[config.mk]
export PLATFORM = asap7
export DESIGN_NAME = mu0_sync_ram
export DESIGN_NICKNAME = d
export VERILOG_FILES = /design/src/rtl/mu0_sync_ram.sv
export SDC_FILE = /design/constraint.sdc
export NUM_CORES = 1
export LEC_CHECK = 0
export BUFFER_PORTS_ARGS = -buffer_cell BUFx2_ASAP7_75t_R
export CORE_ASPECT_RATIO = 1.2
export CORE_MARGIN = 1.2
export CORE_UTILIZATION = 55
export CORNER = TC
export DETAILED_ROUTE_END_ITERATION = 7
export GPL_TIMING_DRIVEN = 0
export PLACE_DENSITY = 0.84
export SYNTH_ARGS = -nofsm -noshare
export SYNTH_HDL_FRONTEND = slang
export SYNTH_SLANG_ARGS = --single-unit
[constraint.sdc]
# times in ps, capacitances in fF
create_clock -name clk -period 505 [get_ports clk]
set_input_delay 151.5 -clock clk [delete_from_list [all_inputs] [get_ports clk]]
set_output_delay 151.5 -clock clk [all_outputs]
set_load 10 [all_outputs]
[src/rtl/mu0_sync_ram.sv]
// Single-port synchronous word RAM for the MU0 datapath: registered request/ready
// handshake, programmable wait states, optional zeroing sweep after reset, range error flag.
module mu0_sync_ram #(
    parameter int DATA_W         = 16,
    parameter int ADDR_W         = 12,
    parameter int DEPTH          = 32,
    parameter int WAIT_STATES    = 0,
    parameter int CLEAR_ON_RESET = 1
) (
    input  logic              clk,
    input  logic              mem_rst,
    input  logic              memrq,
    input  logic              rw,
    input  logic [ADDR_W-1:0] addr,
    input  logic [DATA_W-1:0] in_data,
    output logic [DATA_W-1:0] out_data,
    output logic              ready,
    output logic              err,
    output logic              busy
);

    localparam int IDX_W = (DEPTH > 1) ? $clog2(DEPTH) : 1;
    localparam logic [IDX_W-1:0]  LAST_IDX = IDX_W'(DEPTH - 1);
    localparam logic [ADDR_W:0]   DEPTH_L  = (ADDR_W+1)'(DEPTH);

    typedef enum logic [1:0] {S_CLEAR, S_IDLE, S_WAIT, S_DONE} state_t;

    state_t              state_q, state_d;
    logic [IDX_W-1:0]    clr_ptr_q, clr_ptr_d;
    logic [3:0]          cnt_q, cnt_d;
    logic [ADDR_W-1:0]   addr_q, addr_d;
    logic                rw_q, rw_d;
    logic [DATA_W-1:0]   data_q, data_d;
    logic [DATA_W-1:0]   out_data_q, out_data_d;
    logic                ready_q, ready_d;
    logic                err_q, err_d;
    logic                busy_q, busy_d;

    logic [DATA_W-1:0]   mem [DEPTH];
    logic                mem_we;
    logic [IDX_W-1:0]    mem_idx;
    logic [DATA_W-1:0]   mem_wdata;
    logic                in_range;
    logic [IDX_W-1:0]    addr_idx;

    // Full-width compare so out-of-range addresses never alias onto real words.
    assign in_range = ({1'b0, addr_q} < DEPTH_L);
    assign addr_idx = addr_q[IDX_W-1:0];

    always_comb begin
        state_d    = state_q;
        clr_ptr_d  = clr_ptr_q;
        cnt_d      = cnt_q;
        addr_d     = addr_q;
        rw_d       = rw_q;
        data_d     = data_q;
        out_data_d = out_data_q;
        ready_d    = 1'b0;
        err_d      = 1'b0;
        busy_d     = busy_q;
        mem_we     = 1'b0;
        mem_idx    = clr_ptr_q;
        mem_wdata  = '0;

        case (state_q)
            S_CLEAR: begin
                mem_we = 1'b1;
                if (clr_ptr_q == LAST_IDX) begin
                    state_d   = S_IDLE;
                    busy_d    = 1'b0;
                    clr_ptr_d = '0;
                end else begin
                    clr_ptr_d = clr_ptr_q + IDX_W'(1);
                end
            end
            S_IDLE: begin
                if (memrq) begin
                    addr_d  = addr;
                    rw_d    = rw;
                    data_d  = in_data;
                    cnt_d   = 4'(WAIT_STATES);
                    state_d = S_WAIT;
                end
            end
            S_WAIT: begin
                if (cnt_q != 4'd0) begin
                    cnt_d = cnt_q - 4'd1;
                end else begin
                    ready_d = 1'b1;
                    state_d = S_DONE;
                    if (!in_range) begin
                        err_d = 1'b1;
                        if (rw_q) out_data_d = '0;
                    end else if (rw_q) begin
                        out_data_d = mem[addr_idx];
                    end else begin
                        mem_we    = 1'b1;
                        mem_idx   = addr_idx;
                        mem_wdata = data_q;
                    end
                end
            end
            S_DONE: begin
                state_d = S_IDLE;
            end
            default: begin
                state_d = S_IDLE;
            end
        endcase
    end

    always_ff @(posedge clk) begin
        if (mem_rst) begin
            state_q    <= (CLEAR_ON_RESET != 0) ? S_CLEAR : S_IDLE;
            busy_q     <= (CLEAR_ON_RESET != 0);
            clr_ptr_q  <= '0;
            cnt_q      <= '0;
            out_data_q <= '0;
            ready_q    <= 1'b0;
            err_q      <= 1'b0;
        end else begin
            state_q    <= state_d;
            busy_q     <= busy_d;
            clr_ptr_q  <= clr_ptr_d;
            cnt_q      <= cnt_d;
            out_data_q <= out_data_d;
            ready_q    <= ready_d;
            err_q      <= err_d;
        end
    end

    always_ff @(posedge clk) begin
        addr_q <= addr_d;
        rw_q   <= rw_d;
        data_q <= data_d;
    end

    // A write decided in the same cycle as reset is dropped: aborted accesses never commit.
    always_ff @(posedge clk) begin
        if (mem_we && !mem_rst) mem[mem_idx] <= mem_wdata;
    end

    assign out_data = out_data_q;
    assign ready    = ready_q;
    assign err      = err_q;
    assign busy     = busy_q;

endmodule

==> parameters.txt, run 1 <==
Parameter                              Value

CTS
  CTS buffer count    30
  Clock sinks    between 500 and 600
  Number of buffers on the longest clock path    3
  Hold buffer count at cts    0
  TritonCTS clock tree    done
  Clock-pin slew reported for the worst setup and hold paths after clock tree synthesis    approximately 26 ps
  Post-CTS setup buffer count    0
  Root buf cell    BUFx8
  Quantity of gates resized following cts    0
  Number of H-tree branching levels    1
  Insertion delay to the later sink of the worst-skew pair    approximately 110 ps

STA
  Final Hold Fails    0
  Relative slew margins    0.7003
  Hold slack    roughly 52 ps
  Highest clock rate    roughly 2500 MHz
  Minimum period implied by the final worst setup slack    between 300 and 400 ps
  Share of the cycle needed by the critical path after routing    0.7772
  Transition at the pin with the smallest max-transition slack    95.90 ps
  Max Transition Viols Final    0
  RSZ-0062 raised after global routing    false
  Setup violations, final    0
  Clk_skew    13.79 ps
  Final-layout setup total negative slack    0 ps

Job
  Count of maximum capacitance violations    0

Layout
  Share of post-route cells with drive strength above 1    0.2601
  Layout Area Growth over Synthesis    5.895%
  Number of standard cells in the final layout excluding fillers    3173
  Post-layout net count    2966
  # diodes    0

Pwr
  Leakage dissipation    ~440 nW
  Ratio of total power to cell area    roughly 8200 nW/um^2
  Worst IR Drop VDD    about 3.4 mV

Drt
  Residual DRC count    0
  WL per Instance    approximately 3.5 microns
  Vias after detailed routing    around 29000
  DRC violation total after the first TritonRoute iteration    ~840
  First-pass DRT Iterations    4
  Post-DRT Antenna Nets    0
  Post-Route WL    11220 microns
  Vias per inst    9.205

Floorplanning
  Width of the die    ~27 microns
  Initial core utilization    0.5553
  Die boundary height    about 32 microns
  Area of the die    about 850 sq um
  # rows    roughly 110
  Core ar.    slightly above 700 sq um
  Top-level I/O count    51

Critical path
  Worst Setup Start Kind    flop
  Required time of the critical path    approximately 590 ps
  CP arrival    between 400 and 500 ps
  Critical path capture point type    flop
  Worst-case reg-to-reg path depth    9
  Biggest fanout along the worst timing path    10
  Class of the most critical setup path    flop to flop

Yosys
  Compound-Gate Fraction of Synth Area    0.2804
  XOR/XNOR share of the synthesized area    0.0004058
  Netlist area before placement    395.2 sq um
  Syn Inst Count    between 2000 and 3000
  Portion of the post-synthesis area used by sequential elements    0.4250
  Syn Area/Cell    approximately 0.14 sq um
  Number of library cell types mapped by synthesis    33
  Adder-cell share of the synthesized area    0
  Cell type with the largest total area after synthesis    DFFHQNx1
  Share of the synthesized area in the top cell type    0.4250
  Most area-consuming cells after synthesis    DFFHQNx1, AOI21x1, AND3x1, AO21x1, AND2x2
  Yosys Warn Count    1
  Net count after synthesis    2885
  Flip-flop and latch count after synthesis    about 580
  Simple-gate portion of the synthesized area    0.2156
  Combinational family with the most area after synthesis    compound AO/OA/AOI/OAI gates

Placed design
  Weighted congestion reported at the end of routability-driven placement    approximately 0.7
  Placed Cells    between 3000 and 4000
  Count of input and output buffers    49
  DPL Wire Length    8745 microns

Min path
  Worst hold-check path type    flop to flop
  Cell count of the worst hold path    1

Global routing
  Overall fraction of global-route tracks in use    0.1525
  Via count of the first global-routing pass    ~26000
  First-pass GRT wire length    roughly 16000 microns
  Pin count of the biggest net entering global routing    27
  Remaining global-route overflow    0

Outcome
  Result of the run    finished, final reports clean
## critical path: stages, from the launching register on
cell	delay [ps]
DFFHQNx1	74
AND4x2	50
AND3x4	37
NAND3x1	16
BUFx6f	26
BUFx2	30
OR2x2	38
BUFx2	42
AND3x1	30
AOI21x1	13
## power by group
part	total, W	switching, W	internal, W
combinational	0.000722	0.000424	0.000298
clock	0.00100	0.000490	0.000511
sequential	0.00170	0.000109	0.00159
## state kept, by name, indices dropped and copies added, names as in the netlist, named ones only
register,count
rw_q,1
state_q,2
clr_ptr_q,5
mem,512
cnt_q,4
err,1
ready,1
data_q,16
out_data,16
busy,1
addr_q,12
## cell usage after synthesis (all sizes together)
library cell	instances
BUF	299
AO22	63
OA33	7
AO32	5
AND2	277
XNOR2	1
AND4	8
AOI22	72
INV	41
OA21	10
AOI21	514
OAI21	1
AND3	530
AO33	19
OR3	6
NOR3	1
NOR2	33
DFFHQN	576
OR5	1
AND5	4
OR2	18
NAND3	8
NAND2	40
AO21	303
OR4	16
## path summary, 6_finish.rpt
| kind | startpoint | slack (ps) | endpoint |
|---|---|---|---|
| hold reg to reg | mem[10][7] | 52 | mem[10][7] |
| setup reg to reg | cnt_q[0] | 113 | mem[20][8] |
| setup / recovery | cnt_q[0] | 113 | mem[20][8] |
| hold / removal | mem[10][7] | 52 | mem[10][7] |
## routing by layer
layer	share of wire	routed length, microns	GRT usage
M7	0.0024	27	0.003206
M6	0.0021	24	0.001082
M5	0.067	755	0.06432
M4	0.15	1723	0.05140
M3	0.49	5527	0.3241
M2	0.28	3160	0.3011
## through the flow
stage          cell area (sq um)  setup slack (ps)    util  power [W]
4_1_cts                    418.5             116.8  0.5880   0.003400
3_5_place_dp               405.1             48.69  0.5692   0.002456
3_3_place_gp               405.1             53.37  0.5692   0.002442
6_report                   418.5             112.5  0.5880   0.003427
5_1_grt                    418.5             105.2  0.5880   0.003466
2_1_floorplan              395.2             94.25       -   0.002278
## final cells by class
cell class | instances | area, sq um
fill | 3341 | 293.2
multi-input combinational | 1937 | 196.2
sequential | 576 | 168.0
buffer | 299 | 29.28
clock buffer | 46 | 12.00
tap | 216 | 6.299
timing repair buffer | 49 | 3.572
inverter | 41 | 1.793
clock inverter | 9 | 1.429
## cell usage in the layout (no fill, tap or decap), types with 41 or more instances in the layout
cell      count
BUFx3        74
AO22x1       63
INVx1        41
AOI21x1     514
AOI22x1      72
DFFHQNx1    576
BUFx6f       63
AO21x1      297
AND3x1      528
AND2x2      277
BUFx2       198
## kinds of logic after synthesis
kind of cell,after synthesis
xor+xnor,1
flops,576
simple gates,942
buf+inv,340
compound gates,994
Power figures use the tool's default switching activity.
==> run 2, diff against run 1 <==
Settings changed: ABC_AREA set to 1.
Clock period 505 ps to 380 ps, I/O delays scaled along.
==> parameters.txt, run 2 <==
Parameter                              Value

Global routing
  Overall fraction of global-route tracks in use    0.1727 (+0.02021)
  First-pass GRT wire length    20100 microns (+26%)
  Via count of the first global-routing pass    30380 (+17%)
  Remaining global-route overflow    0 (unchanged)
  Pin count of the biggest net entering global routing    25 (-7.4%)

Job
  Count of maximum capacitance violations    0 (unchanged)

STA
  Minimum period implied by the final worst setup slack    415.4 ps (+22.92 ps)
  Clk_skew    17.89 ps (+4.094 ps)
  Transition at the pin with the smallest max-transition slack    124.7 ps (+28.84 ps)
  Share of the cycle needed by the critical path after routing    1.093 (+0.3160)
  Relative slew margins    0.6102 (-0.09012)
  RSZ-0062 raised after global routing    true
  Setup violations, final    522 (+522)
  Max Transition Viols Final    0 (unchanged)
  Final Hold Fails    0 (unchanged)
  Highest clock rate    2407 MHz (-5.5%)
  Final setup margin    -35.38 ps (-147.9 ps)

Layout
  Layout Area Growth over Synthesis    13.33%
  Summed area of non-filler cells in the final layout    524.7 sq um (+25%)
  Area taken by multi-input logic gates    246.0 sq um (+25%)
  Number of standard cells in the final layout excluding fillers    4301 (+36%)
  Most common cell after layout, fill and taps aside    OAI21x1
  Number of fillers in the final layout    3721 (+11%)
  Most frequent cells in the layout    OAI21x1, DFFHQNx1, INVx1
  Largest reg by FF count    mem
  Share of post-route cells with drive strength above 1    0.2308 (-0.02927)
  Number of flip-flops in the largest register    512 (unchanged)
  Post-layout net count    4020 (+36%)
  # diodes    0 (unchanged)
  Register area    168.0 sq um (about the same)

Critical path
  Slowest CP cell    DFFHQNx1
  R2R Path Start    addr_q[6]
  Class of the most critical setup path    flop to flop
  Biggest fanout along the worst timing path    9 (-1)
  Crit-path cells    NAND2x2, NOR2x2, NAND2x2, NOR2x2, NAND2x2, BUFx3, OAI21x1, BUFx3, NAND3x2, BUFx12f, BUFx6f, BUFx12f, OAI21x1, OAI21x1
  Worst Setup Start Kind    flop
  Cell type group with the largest total delay on the critical path    buffers and inverters
  Largest stage delay on the critical path    67 ps (-7 ps)
  Sum of buffers and inverters on the critical path    5 (+2)
  CP arrival    500 ps (+20 ps)
  Critical path capture point type    flop
  Required time of the critical path    465 ps (-128 ps)
  Startpoint of the worst setup timing path    addr_q[6]

Min path
  Hold Path Origin    addr[6]
  Worst hold-check path type    input port to flop

Yosys
  Most instantiated cells after synthesis    OAI21x1, DFFHQNx1, INVx1, AO21x1, BUFx2
  Syn Inst Count    3687 (+29%)
  Cell type with the largest total area after synthesis    DFFHQNx1
  Leading register cell type out of synthesis    DFFHQNx1
  Async set-reset flop share out of synthesis    0 (unchanged)
  Syn Area/Cell    0.1256 sq um (-9.4%)
  Share of the synthesized area in the top cell type    0.3628 (-0.06216)
  Portion of the post-synthesis area used by sequential elements    0.3628 (-0.06216)
  Yosys Warn Count    1 (unchanged)
  Netlist area before placement    462.9 sq um (+17%)
  Flip-flop and latch count after synthesis    576 (unchanged)
  Net count after synthesis    3719 (+29%)
  Number of library cell types mapped by synthesis    29 (-12%)
  Most area-consuming cells after synthesis    DFFHQNx1, OAI21x1, AO21x1, INVx1, NAND3x1
  Cell with the most instances after synthesis    OAI21x1

Floorplanning
  # rows    117 (+8.3%)
  Area of the die    987.3 sq um (+16%)
  Top-level I/O count    51 (unchanged)
  Initial core utilization    0.5550 (about the same)
  Width of the die    28.88 microns (+7.5%)
  Die boundary height    34.18 microns (+7.6%)
  Core ar.    834.2 sq um (+17%)

Placed design
  Count of input and output buffers    49 (unchanged)
  DPL Wire Length    10430 microns (+19%)
  Placed Cells    4029 (+29%)
  DP Area    475.2 sq um (+17%)
  Worst slack at placement    -86.92 ps (-135.6 ps)
  Weighted congestion reported at the end of routability-driven placement    0.6760 (-5.9%)

CTS
  TritonCTS clock tree    done
  Clock sinks    576 (unchanged)
  Insertion delay to the later sink of the worst-skew pair    115 ps (+5 ps)
  Number of buffers on the longest clock path    3 (unchanged)
  Number of H-tree branching levels    1 (unchanged)
  Clock-pin slew reported for the worst setup and hold paths after clock tree synthesis    32 ps (+6 ps)
  Root buf cell    BUFx8
  CTS buffer count    30 (unchanged)

Pwr
  Sequential Power Share    0.281 (-0.216)
  Net Sw Frac    0.4313 (+0.1330)
  Switching power    0.003071 W (+200%)
  Leakage dissipation    534.2 nW (+21%)
  Worst IR Drop VDD    5.467 mV (+62%)
  Part of the total power dissipated in the clock network    0.186 (-0.106)
  Final Power    0.007120 W (+110%)
  P_int    0.004049 W (+68%)
  Gate power share    0.532 (+0.321)
  Ratio of total power to cell area    13570 nW/um^2 (+66%)

Drt
  DRC violation total after the first TritonRoute iteration    839 (-0.24%)
  First-pass DRT Iterations    7 (+3)
  Vias after detailed routing    37070 (+27%)
  WL per Instance    3.564 microns (+0.79%)
  Vias per inst    8.620 (-6.4%)
  Post-Route WL    15330 microns (+37%)
  Residual DRC count    0 (unchanged)
  Post-DRT Antenna Nets    0 (unchanged)

Outcome
  Violated checks    setup timing
  Result of the run    finished with violations
==> run 2: cell count changes in the layout (fill, tap and decap cells not counted), moves of 93 or more <==
cell,delta
OAI21x1,+938
NAND2x1,+193
AO21x1,+133
AND2x2,-198
INVx1,+511
AOI21x1,-350
AND3x1,-518
BUFx3,+121
OA21x2,+93
NAND3x1,+124
==> run 2: routing by layer <==
metal	up-vias	wire, microns	GRT usage
M7	-	80	0.007827
M4	654	2632	0.06479
M6	26	44	0.002190
M1	12610	-	-
M5	66	1016	0.06303
M2	19760	4134	0.3522
M3	3953	7419	0.3573
==> run 2: path summary, 6_finish.rpt <==
path,endpoint,slack (ps),cells after the start
max reg2reg,mem[19][10],-35,14
min reg2reg,mem[25][8],61,3
min,addr_q[6],15,2
max,mem[19][10],-35,14
==> run 2: logic make-up (layout without fill, tap and decap cells) <==
kind of cell    count (synthesis)  after routing  synth area share
simple gates                  586            587            0.1452
compound gates               1640           1640            0.3831
buf+inv                       885           1205            0.1089
flops                         576            576            0.3628
==> run 2: repair_timing <==
action                                  4_1_cts  5_1_grt
hold buffers                                  0        0
setup buffers                                89      107
cloned                                        8       26
resized for setup                           347      167
endpoints found under the setup margin      521      521
pin swaps                                    69       27
==> run 2: final cells by class <==
class	count	share of cell area
clock inverter	4	0.0007225
timing repair buffer	275	0.05602
sequential	576	0.3202
clock buffer	48	0.02312
buffer	305	0.06600
multi-input combinational	2227	0.4689
inverter	573	0.04874
tap	293	0.01628
==> run 2: power by group through the flow <==
| stage | clock, W | combinational, W | sequential [W] |
|---|---|---|---|
| 5_1_grt | 0.00134 | 0.00380 | 0.00200 |
| 3_3_place_gp | 0 | 0.00323 | 0.00207 |
| 6_report | 0.00133 | 0.00379 | 0.00200 |
| 2_1_floorplan | 0 | 0.00256 | 0.00206 |
| 4_1_cts | 0.00130 | 0.00345 | 0.00201 |
| 3_5_place_dp | 0 | 0.00324 | 0.00207 |
==> run 2: stage by stage <==
step	TNS, ps	hold slack, ps	utilization
after floorplan	-0.02864	59.44	-
after global routing	-10381	14.97	0.6290
after detailed placement	-28350	61.58	0.5696
after global placement	-26744	60.54	0.5696
after CTS	-1336	20.61	0.6084
final	-8295	15.39	0.6290
==> run 3, diff against run 2 <==
--- a/config.mk
+++ b/config.mk
@@ -14,5 +14,5 @@
 export DETAILED_ROUTE_END_ITERATION = 7
 export GPL_TIMING_DRIVEN = 0
-export PLACE_DENSITY = 0.84
+export PLACE_DENSITY = 0.77
 export SYNTH_ARGS = -nofsm -noshare
 export SYNTH_HDL_FRONTEND = slang
==> constraint.sdc (replaced) <==
# times in ps, capacitances in fF
create_clock -name clk -period 380 [get_ports clk]
set_input_delay 114 -clock clk [delete_from_list [all_inputs] [get_ports clk]]
set_output_delay 114 -clock clk [all_outputs]
set_load 2 [all_outputs]
==> parameters.txt, run 3 (synthesis results as in run 2) <==
Parameter                              Value

Placed design
  DP Area    475.2 sq um (unchanged)
  Weighted congestion reported at the end of routability-driven placement    0.6873 (+1.7%)
  Count of input and output buffers    49 (unchanged)
  DPL Wire Length    10740 microns (+3.0%)

Drt
  DRC violation total after the first TritonRoute iteration    854 (+1.8%)
  Routed wire length on M3    7945 microns (+7.1%)
  Highest routed layer    M7
  Vias per inst    8.563 (-0.65%)
  Length of routed wiring on M2    4467 microns (+8.1%)
  WL per Instance    3.724 microns (+4.5%)
  Vias after detailed routing    37690 (+1.7%)
  First-pass DRT Iterations    4 (-3)
  Residual DRC count    0 (unchanged)
  Post-Route WL    16390 microns (+6.9%)
  Post-DRT Antenna Nets    0 (unchanged)
  M4 routed WL    2805 microns (+6.6%)

CTS
  Number of buffers on the longest clock path    3 (unchanged)
  TritonCTS clock tree    done
  CTS buffer count    31 (+3.3%)
  Clock-pin slew reported for the worst setup and hold paths after clock tree synthesis    25 ps (-7 ps)
  Clock sinks    576 (unchanged)
  Root buf cell    BUFx8
  Number of H-tree branching levels    1 (unchanged)
  Insertion delay to the later sink of the worst-skew pair    113 ps (-2 ps)

Floorplanning
  Width of the die    28.88 microns (unchanged)
  Initial core utilization    0.5550 (unchanged)
  Die boundary height    34.18 microns (unchanged)
  Core ar.    834.2 sq um (unchanged)
  Top-level I/O count    51 (unchanged)
  # rows    117 (unchanged)
  Area of the die    987.3 sq um (unchanged)

Critical path
  Endpoint of the lowest-slack register-to-register path    mem[11][13]
  Startpoint of the worst setup timing path    addr_q[11]
  Worst setup slack for register-to-register paths    -29 ps (+6 ps)
  Worst Setup Start Kind    flop
  R2R Path Start    addr_q[11]
  Biggest fanout along the worst timing path    5 (-4)
  Critical path capture point type    flop
  CP arrival    499 ps (-2 ps)
  Critical Path Sink    mem[11][13]
  Crit-path cells    NAND2x2, NOR2x2, NAND2x2, NOR2x2, NAND2x2, BUFx12f, AOI21x1, BUFx3, NAND3x2, BUFx6f, BUFx12f, BUFx12f, BUFx12f, OAI21x1, OAI21x1
  Largest stage delay on the critical path    66 ps (-2 ps)
  Class of the most critical setup path    flop to flop
  Slowest CP cell    DFFHQNx1
  Most prevalent standard cell on the critical path    BUFx12f
  Required time of the critical path    470 ps (+5 ps)
  Worst-case reg-to-reg path depth    15 (+1)

STA
  Minimum period implied by the final worst setup slack    409.0 ps (-6.377 ps)
  Hold slack    19.16 ps (+3.764 ps)
  Transition at the pin with the smallest max-transition slack    114.6 ps (-10.14 ps)
  Final-layout setup total negative slack    -4144 ps (+4151 ps)
  Final setup margin    -29.01 ps (+6.377 ps)
  RSZ-0062 raised after global routing    true
  Max Transition Viols Final    0 (unchanged)
  Setup violations, final    494 (-5.4%)
  Final Hold Fails    0 (unchanged)
  Clk_skew    15.21 ps (-2.674 ps)
  Relative slew margins    0.6419 (+0.03170)
  Highest clock rate    2445 MHz (+1.6%)
  Share of the cycle needed by the critical path after routing    1.076 (-0.01678)

Layout
  Summed area of non-filler cells in the final layout    550.6 sq um (+4.9%)
  Number of fillers in the final layout    3829 (+2.9%)
  Post-layout net count    4118 (+2.4%)
  Layout Area Growth over Synthesis    18.93%
  Largest reg by FF count    mem
  Area taken by multi-input logic gates    247.8 sq um (+0.72%)
  # diodes    0 (unchanged)
  Most frequent cells in the layout    OAI21x1, DFFHQNx1, INVx1
  Number of flip-flops in the largest register    512 (unchanged)
  Most common cell after layout, fill and taps aside    OAI21x1
  Share of post-route cells with drive strength above 1    0.2505 (+0.01970)
  Register area    168.0 sq um (about the same)

Global routing
  Overall fraction of global-route tracks in use    0.1789 (+0.006207)
  Remaining global-route overflow    0 (unchanged)
  Via count of the first global-routing pass    30090 (-0.96%)
  Pin count of the biggest net entering global routing    25 (unchanged)
  First-pass GRT wire length    20550 microns (+2.2%)

Pwr
  Worst IR Drop VDD    6.098 mV (+12%)
  Ratio of total power to cell area    13710 nW/um^2 (+1.0%)
  Leakage dissipation    599.8 nW (+12%)

Min path
  Worst hold-check path type    input port to flop

Outcome
  Result of the run    finished with violations
  Violated checks    setup timing

Job
  Count of maximum capacitance violations    0 (unchanged)
run 3: cell count changes in the layout (fill, tap and decap cells not counted), sizes merged:
cell / before / now
CKINVDC: 0 / 1
NAND3: 144 / 149
BUF: 628 / 719
INV: 577 / 580
run 3: final cells by class:
| cell class | count | area share |
|---|---|---|
| Sequential cell | 576 | 0.3052 |
| Multi-Input combinational cell | 2232 | 0.4500 |
| Inverter | 573 | 0.04637 |
| Tap cell | 293 | 0.01552 |
| Clock inverter | 8 | 0.001748 |
| Buffer | 311 | 0.07285 |
| Timing Repair Buffer | 361 | 0.08426 |
| Clock buffer | 47 | 0.02402 |
run 3: worst min path at each step:
stage / startpoint / to / slack [ps] / cells past startpoint
after floorplan: mem[18][13] / mem[18][13] / 59 / 3
after global placement: mem[17][7] / mem[17][7] / 61 / 3
after detailed placement: mem[17][6] / mem[17][6] / 61 / 3
after CTS: in_data[2] / data_q[2] / 20 / 2
after global routing: in_data[5] / data_q[5] / 17 / 2
final: in_data[5] / data_q[5] / 19 / 2
run 3: per-stage QoR:
step | util | total power [W] | worst slack (ps) | cells
after floorplan | - | 0.004612 | -0.01432 | 3687
after detailed placement | 0.5696 | 0.005332 | -85.12 | 4029
after global placement | 0.5696 | 0.005323 | -87.15 | 4029
final | 0.6600 | 0.007549 | -29.01 | 4401
after global routing | 0.6600 | 0.007593 | -34.23 | 4401
after CTS | 0.6168 | 0.006916 | -7.523 | 4222
run 3: metal layers:
metal | vias up | track usage
M1 | 12820 | -
M6 | 18 | 0.002252
M3 | 3903 | 0.3661
M5 | 38 | 0.06477
M4 | 603 | 0.06623
M2 | 20310 | 0.3726
M7 | - | 0.006012
run 3: where the power goes:
group / switching [W] / internal (W)
clock: 0.000677 / 0.000751
sequential: 0.0000834 / 0.00192
combinational: 0.00242 / 0.00169
total: 0.00318 / 0.00436
run 3: critical path, delay by kind of cell (launching register included):
family	cells	cell delay [ps]
buf+inv	6	146
simple gates	6	118
flops	1	66
compound gates	3	39
run 3: what timing repair did:
action,CTS,global route
hold buffers,0,0
pin swaps,72,154
setup buffers,123,104
resized for setup,375,397
endpoints found under the setup margin,522,521
cloned,16,76
